**config.mk**
```make
export PLATFORM = ihp-sg13g2
export DESIGN_NAME = bram_arbiter
export DESIGN_NICKNAME = d
export VERILOG_FILES = /design/src/rtl/bram_pkg.sv /design/src/rtl/bram_rr_pick.sv /design/src/rtl/bram_arbiter.sv
export SDC_FILE = /design/constraint.sdc
export NUM_CORES = 1
export LEC_CHECK = 0
export BUFFER_PORTS_ARGS = -buffer_cell sg13g2_buf_2
export CAP_MARGIN = 20
export CORE_ASPECT_RATIO = 1.4
export CORE_MARGIN = 22
export CORE_UTILIZATION = 36
export DETAILED_ROUTE_END_ITERATION = 10
export PLACE_DENSITY = 0.89
export SLEW_MARGIN = 10
export SYNTH_ARGS = -nofsm -noshare
export SYNTH_HDL_FRONTEND = slang
export SYNTH_SLANG_ARGS = --single-unit
export TNS_END_PERCENT = 50
```
**constraint.sdc**
```tcl
create_clock -name clk -period 2.7 [get_ports clk]
set_input_delay 0.27 -clock clk [delete_from_list [all_inputs] [get_ports clk]]
set_output_delay 0.27 -clock clk [all_outputs]
set_load 0.05 [all_outputs]
```
**src/rtl/bram_pkg.sv**
```systemverilog
// bram_pkg: shared widths, requester ids, arbiter states and stats width for bram_arbiter
package bram_pkg;
  localparam int ADDR_W_DEF = 10;
  localparam int DATA_W_DEF = 32;
  localparam int STATS_W = 16;
  typedef enum logic {REQ_A, REQ_B} req_id_e;
  typedef enum logic [1:0] {IDLE, LOCK_A, LOCK_B} arb_state_e;
endpackage

```
**src/rtl/bram_rr_pick.sv**
```systemverilog
// bram_rr_pick: two-way round-robin pick; a_valid/b_valid in, last_gnt in, one-hot a_pick/b_pick out
module bram_rr_pick
  import bram_pkg::*;
(
  input  logic    a_valid,
  input  logic    b_valid,
  input  req_id_e last_gnt,
  output logic    a_pick,
  output logic    b_pick
);
  always_comb begin
    a_pick = a_valid & (~b_valid | (last_gnt == REQ_B));
    b_pick = b_valid & (~a_valid | (last_gnt == REQ_A));
  end
endmodule

```
**src/rtl/bram_arbiter.sv**
```systemverilog
// bram_arbiter: two-requester round-robin BRAM arbiter with burst lock; ports a_/b_ req/rsp, bram_* port, optional stats counters under BRAM_ARB_STATS_EN
module bram_arbiter
  import bram_pkg::*;
#(
  parameter int ADDR_W = ADDR_W_DEF,
  parameter int DATA_W = DATA_W_DEF
) (
  input  logic               clk,
  input  logic               rst_n,
  input  logic               a_req_valid,
  output logic               a_req_ready,
  input  logic               a_req_we,
  input  logic               a_req_lock,
  input  logic [ADDR_W-1:0]  a_req_addr,
  input  logic [DATA_W-1:0]  a_req_wdata,
  output logic               a_rsp_valid,
  output logic [DATA_W-1:0]  a_rsp_rdata,
  input  logic               b_req_valid,
  output logic               b_req_ready,
  input  logic               b_req_we,
  input  logic               b_req_lock,
  input  logic [ADDR_W-1:0]  b_req_addr,
  input  logic [DATA_W-1:0]  b_req_wdata,
  output logic               b_rsp_valid,
  output logic [DATA_W-1:0]  b_rsp_rdata,
`ifdef BRAM_ARB_STATS_EN
  output logic [STATS_W-1:0] a_grant_cnt,
  output logic [STATS_W-1:0] b_grant_cnt,
  output logic [STATS_W-1:0] conflict_cnt,
`endif
  output logic               bram_en,
  output logic               bram_we,
  output logic [ADDR_W-1:0]  bram_addr,
  output logic [DATA_W-1:0]  bram_wdata,
  input  logic [DATA_W-1:0]  bram_rdata
);
  arb_state_e state_q, state_d;
  req_id_e    last_gnt_q, last_gnt_d;
  logic       a_rsp_valid_q, a_rsp_valid_d, b_rsp_valid_q, b_rsp_valid_d;
  logic       a_pick, b_pick, a_acc, b_acc;
  bram_rr_pick u_pick (
    .a_valid (a_req_valid),
    .b_valid (b_req_valid),
    .last_gnt(last_gnt_q),
    .a_pick  (a_pick),
    .b_pick  (b_pick)
  );
  // ready is gated by rst_n so nothing is accepted or driven while reset is asserted
  always_comb begin
    a_req_ready = rst_n & ((state_q == LOCK_A) ? a_req_valid : (state_q == LOCK_B) ? 1'b0 : a_pick);
    b_req_ready = rst_n & ((state_q == LOCK_B) ? b_req_valid : (state_q == LOCK_A) ? 1'b0 : b_pick);
    a_acc = a_req_valid & a_req_ready;
    b_acc = b_req_valid & b_req_ready;
    bram_en = a_acc | b_acc;
    bram_we = a_acc ? a_req_we : b_acc & b_req_we;
    bram_addr = a_acc ? a_req_addr : b_acc ? b_req_addr : '0;
    bram_wdata = a_acc ? a_req_wdata : b_acc ? b_req_wdata : '0;
    last_gnt_d = a_acc ? REQ_A : b_acc ? REQ_B : last_gnt_q;
    // while locked, dropping lock ends the burst whether or not the holder issues a beat
    state_d = (state_q == LOCK_A) ? (a_req_lock ? LOCK_A : IDLE) :
              (state_q == LOCK_B) ? (b_req_lock ? LOCK_B : IDLE) :
              (a_acc & a_req_lock) ? LOCK_A :
              (b_acc & b_req_lock) ? LOCK_B : IDLE;
    a_rsp_valid_d = a_acc & ~a_req_we;
    b_rsp_valid_d = b_acc & ~b_req_we;
    a_rsp_valid = a_rsp_valid_q;
    b_rsp_valid = b_rsp_valid_q;
    a_rsp_rdata = a_rsp_valid_q ? bram_rdata : '0;
    b_rsp_rdata = b_rsp_valid_q ? bram_rdata : '0;
  end
  always_ff @(posedge clk or negedge rst_n) begin
    if (!rst_n) begin
      state_q <= IDLE;
      last_gnt_q <= REQ_A;
      a_rsp_valid_q <= 1'b0;
      b_rsp_valid_q <= 1'b0;
    end else begin
      state_q <= state_d;
      last_gnt_q <= last_gnt_d;
      a_rsp_valid_q <= a_rsp_valid_d;
      b_rsp_valid_q <= b_rsp_valid_d;
    end
  end
`ifdef BRAM_ARB_STATS_EN
  logic [STATS_W-1:0] a_cnt_q, a_cnt_d, b_cnt_q, b_cnt_d, cf_cnt_q, cf_cnt_d;
  always_comb begin
    a_cnt_d = (a_acc && a_cnt_q != '1) ? a_cnt_q + STATS_W'(1) : a_cnt_q;
    b_cnt_d = (b_acc && b_cnt_q != '1) ? b_cnt_q + STATS_W'(1) : b_cnt_q;
    cf_cnt_d = (a_req_valid && b_req_valid && bram_en && cf_cnt_q != '1) ? cf_cnt_q + STATS_W'(1) : cf_cnt_q;
    a_grant_cnt = a_cnt_q;
    b_grant_cnt = b_cnt_q;
    conflict_cnt = cf_cnt_q;
  end
  always_ff @(posedge clk or negedge rst_n) begin
    if (!rst_n) begin
      a_cnt_q <= '0;
      b_cnt_q <= '0;
      cf_cnt_q <= '0;
    end else begin
      a_cnt_q <= a_cnt_d;
      b_cnt_q <= b_cnt_d;
      cf_cnt_q <= cf_cnt_d;
    end
  end
`endif
endmodule

```
==> results of run 1 <==
==> state kept, by name (all words and copies together), names as in the netlist <==
| name | count |
|---|---|
| last_gnt_q | 1 |
| b_rsp_valid | 1 |
| a_rsp_valid | 1 |
| state_q | 2 |
==> metal layers <==
metal	up-vias	routed length (um)
Metal5	-	0
Metal1	1248	-
Metal3	53	7330
Metal4	0	160
Metal2	991	5430
==> critical path: stages (launching register included) <==
cell and delay (ns):
sg13g2_dfrbpq_1 0.25, sg13g2_nand2b_2 0.14, sg13g2_o21ai_1 0.06, sg13g2_a21oi_1 0.22, sg13g2_buf_1 0.20, sg13g2_buf_1 0.10
sg13g2_buf_1 0.15, sg13g2_a21o_1 0.14, sg13g2_buf_2 0.15
==> cells by family after synthesis <==
kind of cell | Yosys count
and+or+nand+nor | 124
DFF | 5
buffers and inverters | 66
AOI/OAI and AO/OA | 56
==> synth_stat cells <==
library cell     instances  area, um2
sg13g2_nand3_1           2       18.1
sg13g2_dfrbpq_1          5        245
sg13g2_nand2b_2          1       14.5
sg13g2_a22oi_1           2       21.7
sg13g2_o21ai_1           6       54.4
sg13g2_buf_4             6       87.1
sg13g2_inv_1            47        256
sg13g2_buf_1             8       58.1
sg13g2_and3_1            1       12.7
sg13g2_and2_1           68        617
sg13g2_nand2_1           4       29.0
sg13g2_a221oi_1          1       14.5
sg13g2_a21o_1           43        546
sg13g2_nand2b_1          1       9.07
sg13g2_nor3_1            1       9.07
sg13g2_nor2_1           44        319
sg13g2_nor2b_1           2       18.1
sg13g2_a21oi_1           4       36.3
sg13g2_buf_8             5        118
==> stage by stage <==
| stage | total power [mW] | cell area (um2) | std cells |
|---|---|---|---|
| final | 0.692 | 4580 | 495 |
| after global routing | 0.726 | 4580 | 495 |
| after CTS | 0.692 | 4580 | 495 |
| after detailed placement | 0.629 | 4530 | 491 |
| after global placement | 0.621 | 4530 | 491 |
| after floorplan | 0.467 | 2480 | 251 |
==> final cells by class <==
type	count	share of cell area, %
Multi-Input combinational cell	180	37.6
Timing Repair Buffer	259	50.4
Clock inverter	1	0.119
Inverter	47	5.59
Sequential cell	5	5.35
Clock buffer	3	0.952
==> path summary, 6_finish.rpt <==
check	end	slack, ns	startpoint	depth (start not counted)
setup / recovery	bram_addr[3]	0.85	last_gnt_q	8
hold / removal	a_rsp_valid	0.24	a_req_we	2
setup reg to reg	a_rsp_valid	1.59	last_gnt_q	5
hold reg to reg	state_q[1]	0.36	state_q[1]	2
max in group asynchronous	b_rsp_valid	2.15	rst_n	2
min in group asynchronous	state_q[0]	0.53	rst_n	2
==> power breakdown <==
group / switching (mW) / internal (mW)
Combinational: 0.329 / 0.176
Sequential: 0.0106 / 0.115
Clock: 0.0206 / 0.0415
Total: 0.360 / 0.332
==> impl_results.rst, run 1 <==
.. list-table::
   :header-rows: 1

   * - Metric
     - Value
   * - Status
     - finished, final reports clean
   * - Actual transition at the worst max-transition pin
     - 0.250 ns
   * - Commonest non-fill, non-tap cell in the layout
     - sg13g2_buf_2
   * - Antenna diode count
     - 0
   * - Full die area
     - 16200 um2
   * - Metal2 global-route usage
     - 21.5%
   * - Wire length of the first global-routing pass
     - roughly 17000 um
   * - Leading cell types in the layout, fill and taps excluded
     - 235 x sg13g2_buf_2, 68 x sg13g2_and2_1, 48 x sg13g2_inv_1
   * - Total vias in the final route
     - between 2k and 2.5k
   * - Total Routing Usage GR
     - 10.2%
   * - Synth warn
     - 1
   * - Number of clock buffers inserted by TritonCTS
     - 3
   * - Share of synthesized area occupied by flip-flops and latches
     - under 10%
   * - Critical path startpoint category
     - flop
   * - Buffer cell driving the clock tree root
     - sg13g2_buf_4
   * - Clock latency reported for the late side of the worst-skew pair
     - 0.16 ns
   * - Fill cells
     - 350
   * - FP Rows
     - 25
   * - Headroom to the max-slew limit
     - 90.0%
   * - Metal3 demand-to-capacity share in global routing
     - just under 20%
   * - Multi-input combinational cell area
     - ~1700 um2
   * - Post-synthesis share of cell area spent on xor and xnor gates
     - 0%
   * - Hold Path Class
     - primary input to flop
   * - Count of final hold-check violations
     - 0
   * - Clk sinks
     - 5
   * - Number of instances in the synthesized netlist
     - 251
   * - Post-cts sizing count
     - 0
   * - TritonCTS clock tree
     - built
   * - Endpoint kind of the worst setup timing path
     - primary output
   * - Worst setup skew after layout
     - 0.00532 ns
   * - Max-fanout violation count
     - 0
   * - Post-Synthesis Net Count
     - about 380
   * - Die Y
     - between 100 and 150 um
   * - Metal4 Use GR
     - 0%
   * - Port Buffers
     - 235
   * - Number of slew-limit violations in the final report
     - 0
   * - Maximum fanout count along the critical path
     - 8
   * - Share of the clock period used by the worst path after layout
     - 68.5%
   * - Leakage power summed over all cells
     - roughly 170 nW
   * - Required time worst endpoint
     - 2.43 ns
   * - Number of distinct library cells after synthesis
     - 19
   * - Routed Antenna Nets
     - 0
   * - Proportion of layout cells with a drive suffix above 1
     - 48.3%
   * - Crit path time final
     - approximately 1.9 ns
   * - # setup viols final
     - 0
   * - Fraction of the core area covered by cells at the end of the flow
     - 69.1%
   * - Achievable frequency
     - approximately 540 MHz
   * - Remaining global-route overflow
     - 0
   * - Total Neg Setup Slack
     - 0 ns
   * - Sequential standard cell area
     - between 200 and 250 um2
   * - Count of hold-fix buffers inserted at cts
     - 0
   * - Synthesized-area fraction occupied by and/or/nand/nor cells
     - 42.1%
   * - Compound-gate portion of the synthesized area
     - 27.1%
   * - Netlist area before placement
     - 2480 um2
   * - Busiest grt layer
     - Metal2
   * - Pwr dens
     - 151 nW/um2
   * - Top-level port count
     - about 240
   * - TAP cells
     - 0
   * - Category of the critical setup timing path
     - flop to primary output
   * - Worst setup slack after layout
     - 0.850 ns
   * - Largest net degree at the start of global routing
     - 9
   * - Worst slack after detailed placement
     - 0.997 ns
   * - Overall die width
     - 114 um
   * - Combinational family with the most area after synthesis
     - simple AND/OR/NAND/NOR gates
   * - Maximum vdd ir drop
     - approximately 1300 uV
   * - Number of search-and-repair iterations in the first detailed-routing pass
     - 4
   * - Gp weighted congestion
     - 0.657
   * - Critical path data arrival time
     - 1.58 ns
   * - Hold_ws
     - approximately 0.24 ns
   * - DRC errors left
     - 0
   * - Synthesized area divided by synthesized cell count
     - 9.90 um2
   * - HPWL after DPL
     - 12000 um
   * - Final Net Count
     - 620
   * - Vias/cell
     - 4.63
   * - Mux contribution to synthesized area
     - 0%
   * - Synthesis-to-finish area growth
     - 84.2%
   * - Maximum capacitance violations
     - 0
   * - Clock tree buffer depth
     - 2
   * - Effective utilization at floorplan
     - 37.5%
   * - Count of routing violations after the opening detailed-route iteration
     - 120
   * - Deepest level of the CTS H-tree
     - 1
   * - Yosys reg bits
     - 5
   * - Total wire length after detailed routing
     - 12900 um
   * - Setup repair after global routing missed its margin
     - false
   * - Average wire length per cell after detail routing
     - around 26 um
   * - Core Area
     - 6620 um2
   * - Post-CTS clock slew at the launch and capture registers of the worst setup and hold paths
     - 0.03 ns
   * - Antenna violations before repair
     - 0
   * - Number of global-route vias before repair
     - 2235
   * - Buffers inserted during post-CTS setup optimization
     - 0
Power figures use the tool's default switching activity.
==> inputs of run 2 (changes only) <==
--- a/config.mk
+++ b/config.mk
@@ -5,13 +5,14 @@
 export SDC_FILE = /design/constraint.sdc
 export NUM_CORES = 1
 export LEC_CHECK = 0
+export ABC_AREA = 1
 export BUFFER_PORTS_ARGS = -buffer_cell sg13g2_buf_2
 export CAP_MARGIN = 20
 export CORE_ASPECT_RATIO = 1.4
 export CORE_MARGIN = 22
-export CORE_UTILIZATION = 36
+export CORE_UTILIZATION = 34
 export DETAILED_ROUTE_END_ITERATION = 10
-export PLACE_DENSITY = 0.89
+export PLACE_DENSITY = 0.8
 export SLEW_MARGIN = 10
 export SYNTH_ARGS = -nofsm -noshare
 export SYNTH_HDL_FRONTEND = slang
==> constraint.sdc (replaced) <==
create_clock -name clk -period 1.5 [get_ports clk]
set_input_delay 0.15 -clock clk [delete_from_list [all_inputs] [get_ports clk]]
set_output_delay 0.15 -clock clk [all_outputs]
set_load 0.05 [all_outputs]
==> run 2 against run 1 <==
Net effect:
- clock skew is 0.0020 ns lower
- flip-flop and latch count stayed put
- clock-buffer cell count stayed put
- worst setup slack worse by 0.70 ns
- first-iteration DRC count is 35% higher
- utilization is 14 points lower
- routed wire length is 5.5% higher
- combinational power is 47% higher
- critical endpoint is now bram_wdata[5]
- via count is 16% higher
- area after synthesis is 26% higher
==> impl_results.rst, run 2 <==
.. list-table::
   :header-rows: 1

   * - Metric
     - Value
   * - Hold Path Class
     - primary input to flop
   * - Number of search-and-repair iterations in the first detailed-routing pass
     - 4 (unchanged)
   * - Proportion of layout cells with a drive suffix above 1
     - 45.9% (-2.4 points)
   * - Count of final hold-check violations
     - 0 (unchanged)
   * - Total wire length after detailed routing
     - 13600 um (+5.5%)
   * - Netlist area before placement
     - 3120 um2 (+26%)
   * - Largest cells by area after synthesis
     - sg13g2_nand2_1 26%, sg13g2_nand3_1 25%, sg13g2_inv_1 12%
   * - Fill cells
     - 573 (+64%)
   * - DRC errors left
     - 0 (unchanged)
   * - Total Neg Setup Slack
     - 0 ns (unchanged)
   * - Gp weighted congestion
     - 0.653 (-0.49%)
   * - Required time worst endpoint
     - 1.35 ns (-1.08 ns)
   * - Count of routing violations after the opening detailed-route iteration
     - 162 (+35%)
   * - Effective utilization at floorplan
     - 35.3% (-2.2 points)
   * - Maximum fanout count along the critical path
     - 8 (unchanged)
   * - TAP cells
     - 0 (unchanged)
   * - Kind of cell adding the most delay to the critical path
     - buffers and inverters
   * - Flip-flop count of the largest register after layout
     - 2 (unchanged)
   * - Antenna violations before repair
     - 0 (unchanged)
   * - Endpoint kind of the worst setup timing path
     - primary output
   * - TritonCTS clock tree
     - built
   * - Primary FF master, synth
     - sg13g2_dfrbpq_1
   * - Critical path startpoint category
     - flop
   * - Core Area
     - 8840 um2 (+33%)
   * - Post-cts sizing count
     - 0 (unchanged)
   * - Wire length of the first global-routing pass
     - 19000 um (+10%)
   * - Average wire length per cell after detail routing
     - 24.0 um (-7.9%)
   * - Cell-by-cell trace of the critical path
     - nor2_2 > nor2_2 > buf_8 > buf_1 > nand3_1 > nand2_1 > buf_2
   * - Headroom to the max-slew limit
     - 93.1% (+3.1 points)
   * - Leakage power summed over all cells
     - 275 nW (+63%)
   * - Maximum vdd ir drop
     - 2030 uV (+61%)
   * - Post-CTS clock slew at the launch and capture registers of the worst setup and hold paths
     - 0.03 ns (about the same)
   * - Clock latency reported for the late side of the worst-skew pair
     - 0.16 ns (about the same)
   * - Cell accounting for the most synthesized area
     - sg13g2_nand2_1
   * - Maximum capacitance violations
     - 0 (unchanged)
   * - Overall die width
     - 125 um (+9.4%)
   * - Critical path data arrival time
     - 1.20 ns (-0.38 ns)
   * - Number of clock buffers inserted by TritonCTS
     - 3 (unchanged)
   * - Deepest level of the CTS H-tree
     - 1 (unchanged)
   * - Largest register by flop count
     - state_q
   * - # setup viols final
     - 0 (unchanged)
   * - Number of distinct library cells after synthesis
     - 15 (-4)
   * - Commonest non-fill, non-tap cell in the layout
     - sg13g2_buf_2
   * - Port Buffers
     - 235 (unchanged)
   * - Yosys reg bits
     - 5 (unchanged)
   * - Die Y
     - 157 um (+11%)
   * - Pwr dens
     - 216 nW/um2 (+43%)
   * - FP Rows
     - 29 (+16%)
   * - Synth warn
     - 1 (unchanged)
   * - Count of hold-fix buffers inserted at cts
     - 0 (unchanged)
   * - Crit path time final
     - 1.35 ns
   * - Synthesis-to-finish area growth
     - 57.3%
   * - Share of synthesized area occupied by flip-flops and latches
     - 7.85% (-2.0 points)
   * - Total Routing Usage GR
     - 9.03% (-1.2 points)
   * - Largest net degree at the start of global routing
     - 9 (unchanged)
   * - Clock tree buffer depth
     - 2 (unchanged)
   * - Status
     - finished, final reports clean
   * - Number of slew-limit violations in the final report
     - 0 (unchanged)
   * - Synthesized area divided by synthesized cell count
     - 9.75 um2 (-1.5%)
   * - Total vias in the final route
     - 2667 (+16%)
   * - Number of global-route vias before repair
     - 2505 (+12%)
   * - Clk sinks
     - 5 (unchanged)
   * - Category of the critical setup timing path
     - flop to primary output
   * - Final Net Count
     - 692 (+12%)
   * - Sequential standard cell area
     - 245 um2 (unchanged)
   * - Full die area
     - 19700 um2 (+21%)
   * - Count leader, synth
     - sg13g2_nand2_1
   * - Critical-path cell with the highest stage delay
     - sg13g2_dfrbpq_1
   * - Area post-placement
     - 4860 um2 (+7.3%)
   * - Actual transition at the worst max-transition pin
     - 0.173 ns (-0.0768 ns)
   * - Worst setup skew after layout
     - 0.00333 ns (-0.00198 ns)
   * - Most instantiated cells after synthesis
     - 111 x sg13g2_nand2_1, 86 x sg13g2_nand3_1, 68 x sg13g2_inv_1, 12 x sg13g2_buf_8, 8 x sg13g2_buf_16
   * - Buffer cell driving the clock tree root
     - sg13g2_buf_4
   * - CP peak stage delay
     - 0.24 ns (about the same)
   * - Routed Antenna Nets
     - 0 (unchanged)
   * - Top-level port count
     - 236 (unchanged)
   * - Antenna diode count
     - 0 (unchanged)
   * - Number of buffers and inverters on the critical path
     - 3 (-1)
   * - Leading cell types in the layout, fill and taps excluded
     - 239 x sg13g2_buf_2, 111 x sg13g2_nand2_1, 86 x sg13g2_nand3_1
   * - Top cell type's share of synthesized area
     - 25.8% (+0.98 points)
   * - Post-Synthesis Net Count
     - 444 (+18%)
   * - Buffers inserted during post-CTS setup optimization
     - 0 (unchanged)
   * - Number of instances in the synthesized netlist
     - 320 (+27%)
   * - Final design instance area without fill
     - 4910 um2 (+7.3%)
   * - Multi-input combinational cell area
     - 1770 um2 (+3.0%)
   * - Remaining global-route overflow
     - 0 (unchanged)
   * - Cell with the most instances on the worst path
     - sg13g2_nor2_2
   * - Max-fanout violation count
     - 0 (unchanged)
   * - Setup repair after global routing missed its margin
     - false
   * - Achievable frequency
     - around 740 MHz
   * - HPWL after DPL
     - 12500 um (+3.4%)
   * - Vias/cell
     - 4.70 (+1.6%)
   * - Share of the clock period used by the worst path after layout
     - 90.1%
run 2: cell types whose count changed after synthesis, moves of 8 or more:
cell and change:
sg13g2_nand2_1 +107, sg13g2_nand3_1 +84, sg13g2_and2_1 -68, sg13g2_a21o_1 -43
sg13g2_nor2_1 -40, sg13g2_inv_1 +21, sg13g2_buf_16 +8
run 2: final cells by class:
| type | instances | area share (%) |
|---|---|---|
| Clock buffer | 3 | 0.887 |
| Clock inverter | 1 | 0.111 |
| Inverter | 71 | 8.06 |
| Multi-Input combinational cell | 216 | 36.1 |
| Sequential cell | 5 | 4.99 |
| Timing Repair Buffer | 271 | 49.9 |
run 2: stage by stage:
stage,hold WS (ns),util [%],worst slack (ns),cells,total power [mW]
2_1_floorplan,0.206,-,0.514,320,0.781
3_3_place_gp,0.287,55.0,0.289,563,0.940
3_5_place_dp,0.282,55.0,0.265,563,0.948
4_1_cts,0.117,55.5,0.144,567,1.06
5_1_grt,0.122,55.5,0.0195,567,1.12
6_report,0.121,55.5,0.148,567,1.06
run 2: cell families (layout without fill, tap and decap cells):
family / Yosys count / after routing / share of synthesized area (%)
AO/OA/AOI/OAI: 2 / 2 / 0.581
AND/OR/NAND/NOR: 214 / 214 / 56.2
flip-flops: 5 / 5 / 7.85
buffers and inverters: 99 / 346 / 35.4
run 2: path summary, 6_finish.rpt:
kind	cells past startpoint	slack, ns	from	end
max reg2reg	6	0.51	state_q[1]	b_rsp_valid
min reg2reg	2	0.35	last_gnt_q	last_gnt_q
max in group asynchronous	1	1.26	rst_n	b_rsp_valid
min	2	0.12	a_req_we	a_rsp_valid
min in group asynchronous	1	0.22	rst_n	state_q[0]
max	7	0.15	state_q[1]	bram_wdata[5]
run 2: worst register-to-register path: cells and delay by family, from the launching register on:
family	cells	stage delay [ns]
simple gates	4	0.39
buf+inv	2	0.23
flops	1	0.24
run 2: where the power goes:
part	switching (mW)	total (mW)	internal [mW]
combinational	0.496	0.743	0.248
clock	0.0356	0.111	0.0747
sequential	0.00945	0.205	0.195
total	0.541	1.06	0.518
run 2: routing by layer:
layer	part of all wire, %	wire (um)	global-route usage, %
Metal5	0	0	0
Metal4	1.6	212	0
Metal3	52	7080	15.9
Metal2	46	6330	20.8
==> inputs of run 3 (changes only) <==
==> constraint.sdc (replaced) <==
create_clock -name clk -period 1.5 [get_ports clk]
set_input_delay 0.225 -clock clk [delete_from_list [all_inputs] [get_ports clk]]
set_output_delay 0.225 -clock clk [all_outputs]
set_load 0.05 [all_outputs]
==> run 3 against run 2 <==
Net effect:
- clock-buffer cell count is the same
- non-clock buffer count grew 5
- largest power group unchanged
- power grew 0.72%
- sequential share of layout area about the same
==> impl_results.rst, run 3 (synthesis results as in run 2) <==
.. list-table::
   :header-rows: 1

   * - Metric
     - Value
   * - Hold Path Class
     - primary input to flop
   * - Clock tree buffer depth
     - 2 (unchanged)
   * - Category of the critical setup timing path
     - flop to primary output
   * - Required time worst endpoint
     - 1.27 ns (-0.08 ns)
   * - FP Rows
     - 29 (unchanged)
   * - Total Neg Setup Slack
     - 0 ns (unchanged)
   * - Largest net degree at the start of global routing
     - 9 (unchanged)
   * - Number of stages on the worst hold path
     - 2 (unchanged)
   * - Maximum fanout count along the critical path
     - 8 (unchanged)
   * - Number of search-and-repair iterations in the first detailed-routing pass
     - 4 (unchanged)
   * - Number of global-route vias before repair
     - 2631 (+5.0%)
   * - Count of routing violations after the opening detailed-route iteration
     - 141 (-13%)
   * - Gp weighted congestion
     - 0.648 (-0.77%)
   * - Effective utilization at floorplan
     - 35.3% (unchanged)
   * - Worst slack after detailed placement
     - 0.163 ns (-0.102 ns)
   * - TAP cells
     - 0 (unchanged)
   * - Remaining global-route overflow
     - 0 (unchanged)
   * - Worst reg2reg startpoint
     - state_q[1]
   * - Full die area
     - 19700 um2 (unchanged)
   * - Number of slew-limit violations in the final report
     - 0 (unchanged)
   * - Antenna violations before repair
     - 0 (unchanged)
   * - Maximum vdd ir drop
     - 3150 uV (+56%)
   * - Buffers inserted during post-CTS setup optimization
     - 0 (unchanged)
   * - Share of the clock period used by the worst path after layout
     - 91.9% (+1.7 points)
   * - Commonest non-fill, non-tap cell in the layout
     - sg13g2_buf_2
   * - TritonCTS clock tree
     - built
   * - Port Buffers
     - 235 (unchanged)
   * - Fill cells
     - 550 (-4.0%)
   * - Count of hold-fix buffers inserted at cts
     - 0 (unchanged)
   * - Count of final hold-check violations
     - 0 (unchanged)
   * - Synthesis-to-finish area growth
     - 58.0%
   * - Slack of the worst reg-to-reg path
     - 0.57 ns (+0.06 ns)
   * - Critical path data arrival time
     - 1.15 ns (-0.05 ns)
   * - Max-fanout violation count
     - 0 (unchanged)
   * - Achievable frequency
     - 726 MHz (-1.9%)
   * - HPWL after DPL
     - 12700 um (+2.1%)
   * - Pwr dens
     - 216 nW/um2 (+0.27%)
   * - Proportion of layout cells with a drive suffix above 1
     - 45.5% (-0.40 points)
   * - Fraction of the core area covered by cells at the end of the flow
     - 55.8% (+0.25 points)
   * - Worst setup slack after layout
     - 0.122 ns (-0.0260 ns)
   * - Total vias in the final route
     - 2642 (-0.94%)
   * - Endpoint of the worst hold-timing path
     - a_rsp_valid
   * - Number of clock buffers inserted by TritonCTS
     - 3 (unchanged)
   * - Reg-to-reg endpoint
     - b_rsp_valid
   * - Post-cts sizing count
     - 0 (unchanged)
   * - Overall die width
     - 125 um (unchanged)
   * - Leading cell types in the layout, fill and taps excluded
     - 240 x sg13g2_buf_2, 111 x sg13g2_nand2_1, 86 x sg13g2_nand3_1
   * - Leakage power summed over all cells
     - 275 nW (+0.12%)
   * - Setup repair after global routing missed its margin
     - false
   * - Routed Antenna Nets
     - 0 (unchanged)
   * - Headroom to the max-slew limit
     - 93.5% (+0.42 points)
   * - Flip-flop count of the largest register after layout
     - 2 (unchanged)
   * - Post-CTS clock slew at the launch and capture registers of the worst setup and hold paths
     - 0.03 ns (about the same)
   * - Clk sinks
     - 5 (unchanged)
   * - Status
     - finished, final reports clean
   * - Core Area
     - 8840 um2 (unchanged)
   * - Largest register by flop count
     - state_q
   * - Worst hold start
     - a_req_we
   * - Clock latency reported for the late side of the worst-skew pair
     - 0.16 ns (about the same)
   * - Worst setup skew after layout
     - 0.00326 ns (-0.0000699 ns)
   * - DRC errors left
     - 0 (unchanged)
   * - Average wire length per cell after detail routing
     - 24.2 um (+0.68%)
   * - Total wire length after detailed routing
     - 13800 um (+1.6%)
   * - Endpoint kind of the worst setup timing path
     - primary output
   * - Wire length of the first global-routing pass
     - 19600 um (+2.9%)
   * - Antenna diode count
     - 0 (unchanged)
   * - Reg2reg path depth
     - 6 (unchanged)
   * - Actual transition at the worst max-transition pin
     - 0.162 ns (-0.0105 ns)
   * - Die Y
     - 157 um (unchanged)
   * - Final Net Count
     - 697 (+0.72%)
   * - Total Routing Usage GR
     - 9.24% (+0.20 points)
   * - Critical path startpoint category
     - flop
   * - Maximum capacitance violations
     - 0 (unchanged)
   * - Crit path time final
     - 1.38 ns (+0.0260 ns)
   * - Top-level port count
     - 236 (unchanged)
   * - # setup viols final
     - 0 (unchanged)
   * - Buffer cell driving the clock tree root
     - sg13g2_buf_4
   * - Vias/cell
     - 4.62 (-1.8%)
   * - Deepest level of the CTS H-tree
     - 1 (unchanged)
## run 3: cell count changes in the layout (fill, tap and decap cells not counted), sizes merged
cell | previous run | this run
buf | 274 | 279
## run 3: final cells by class
cell class	instances	area [um2]	area share (%)
clock buffers	3	43.5	0.883
clock inverters	1	5.44	0.110
inverters	71	396	8.02
multi-input cells	216	1770	35.9
flip-flops and latches	5	245	4.97
repair buffers	276	2470	50.1
## run 3: how the worst max path moves through the flow
stage | slack [ns] | from | to
2_1_floorplan | 0.44 | b_rsp_valid | b_rsp_rdata[0]
3_3_place_gp | 0.21 | rst_n | bram_wdata[6]
3_5_place_dp | 0.16 | rst_n | bram_wdata[8]
4_1_cts | 0.09 | state_q[1] | bram_wdata[8]
5_1_grt | 0.01 | state_q[1] | bram_addr[1]
6_report | 0.12 | state_q[1] | bram_addr[1]
## run 3: worst max-delay path: stages (launching register included)
cell and delay [ns]:
sg13g2_dfrbpq_1 0.24, sg13g2_nor2_2 0.08, sg13g2_nor2_2 0.12, sg13g2_buf_8 0.12, sg13g2_buf_1 0.14, sg13g2_nand3_1 0.10, sg13g2_nand2_1 0.05, sg13g2_buf_2 0.15
## run 3: per-stage QoR
step | total power [mW] | hold slack [ns] | cells | cell area [um2]
after CTS | 1.07 | 0.193 | 572 | 4930
after global placement | 0.945 | 0.342 | 568 | 4880
final | 1.07 | 0.194 | 572 | 4930
after detailed placement | 0.956 | 0.352 | 568 | 4880
after global routing | 1.13 | 0.195 | 572 | 4930
after floorplan | 0.781 | 0.281 | 320 | 3120
## run 3: metal layers
layer	global-route usage, %	routed length [um]	vias up
Metal3	16.4	7160	31
Metal4	0	203	2
Metal1	-	-	1460
Metal5	0	21	-
Metal2	21.0	6460	1149
## run 3: power breakdown
| part | internal (mW) | switching (mW) |
|---|---|---|
| clock | 0.0747 | 0.0365 |
| combinational | 0.250 | 0.499 |
| sequential | 0.195 | 0.0100 |
| total | 0.520 | 0.546 |
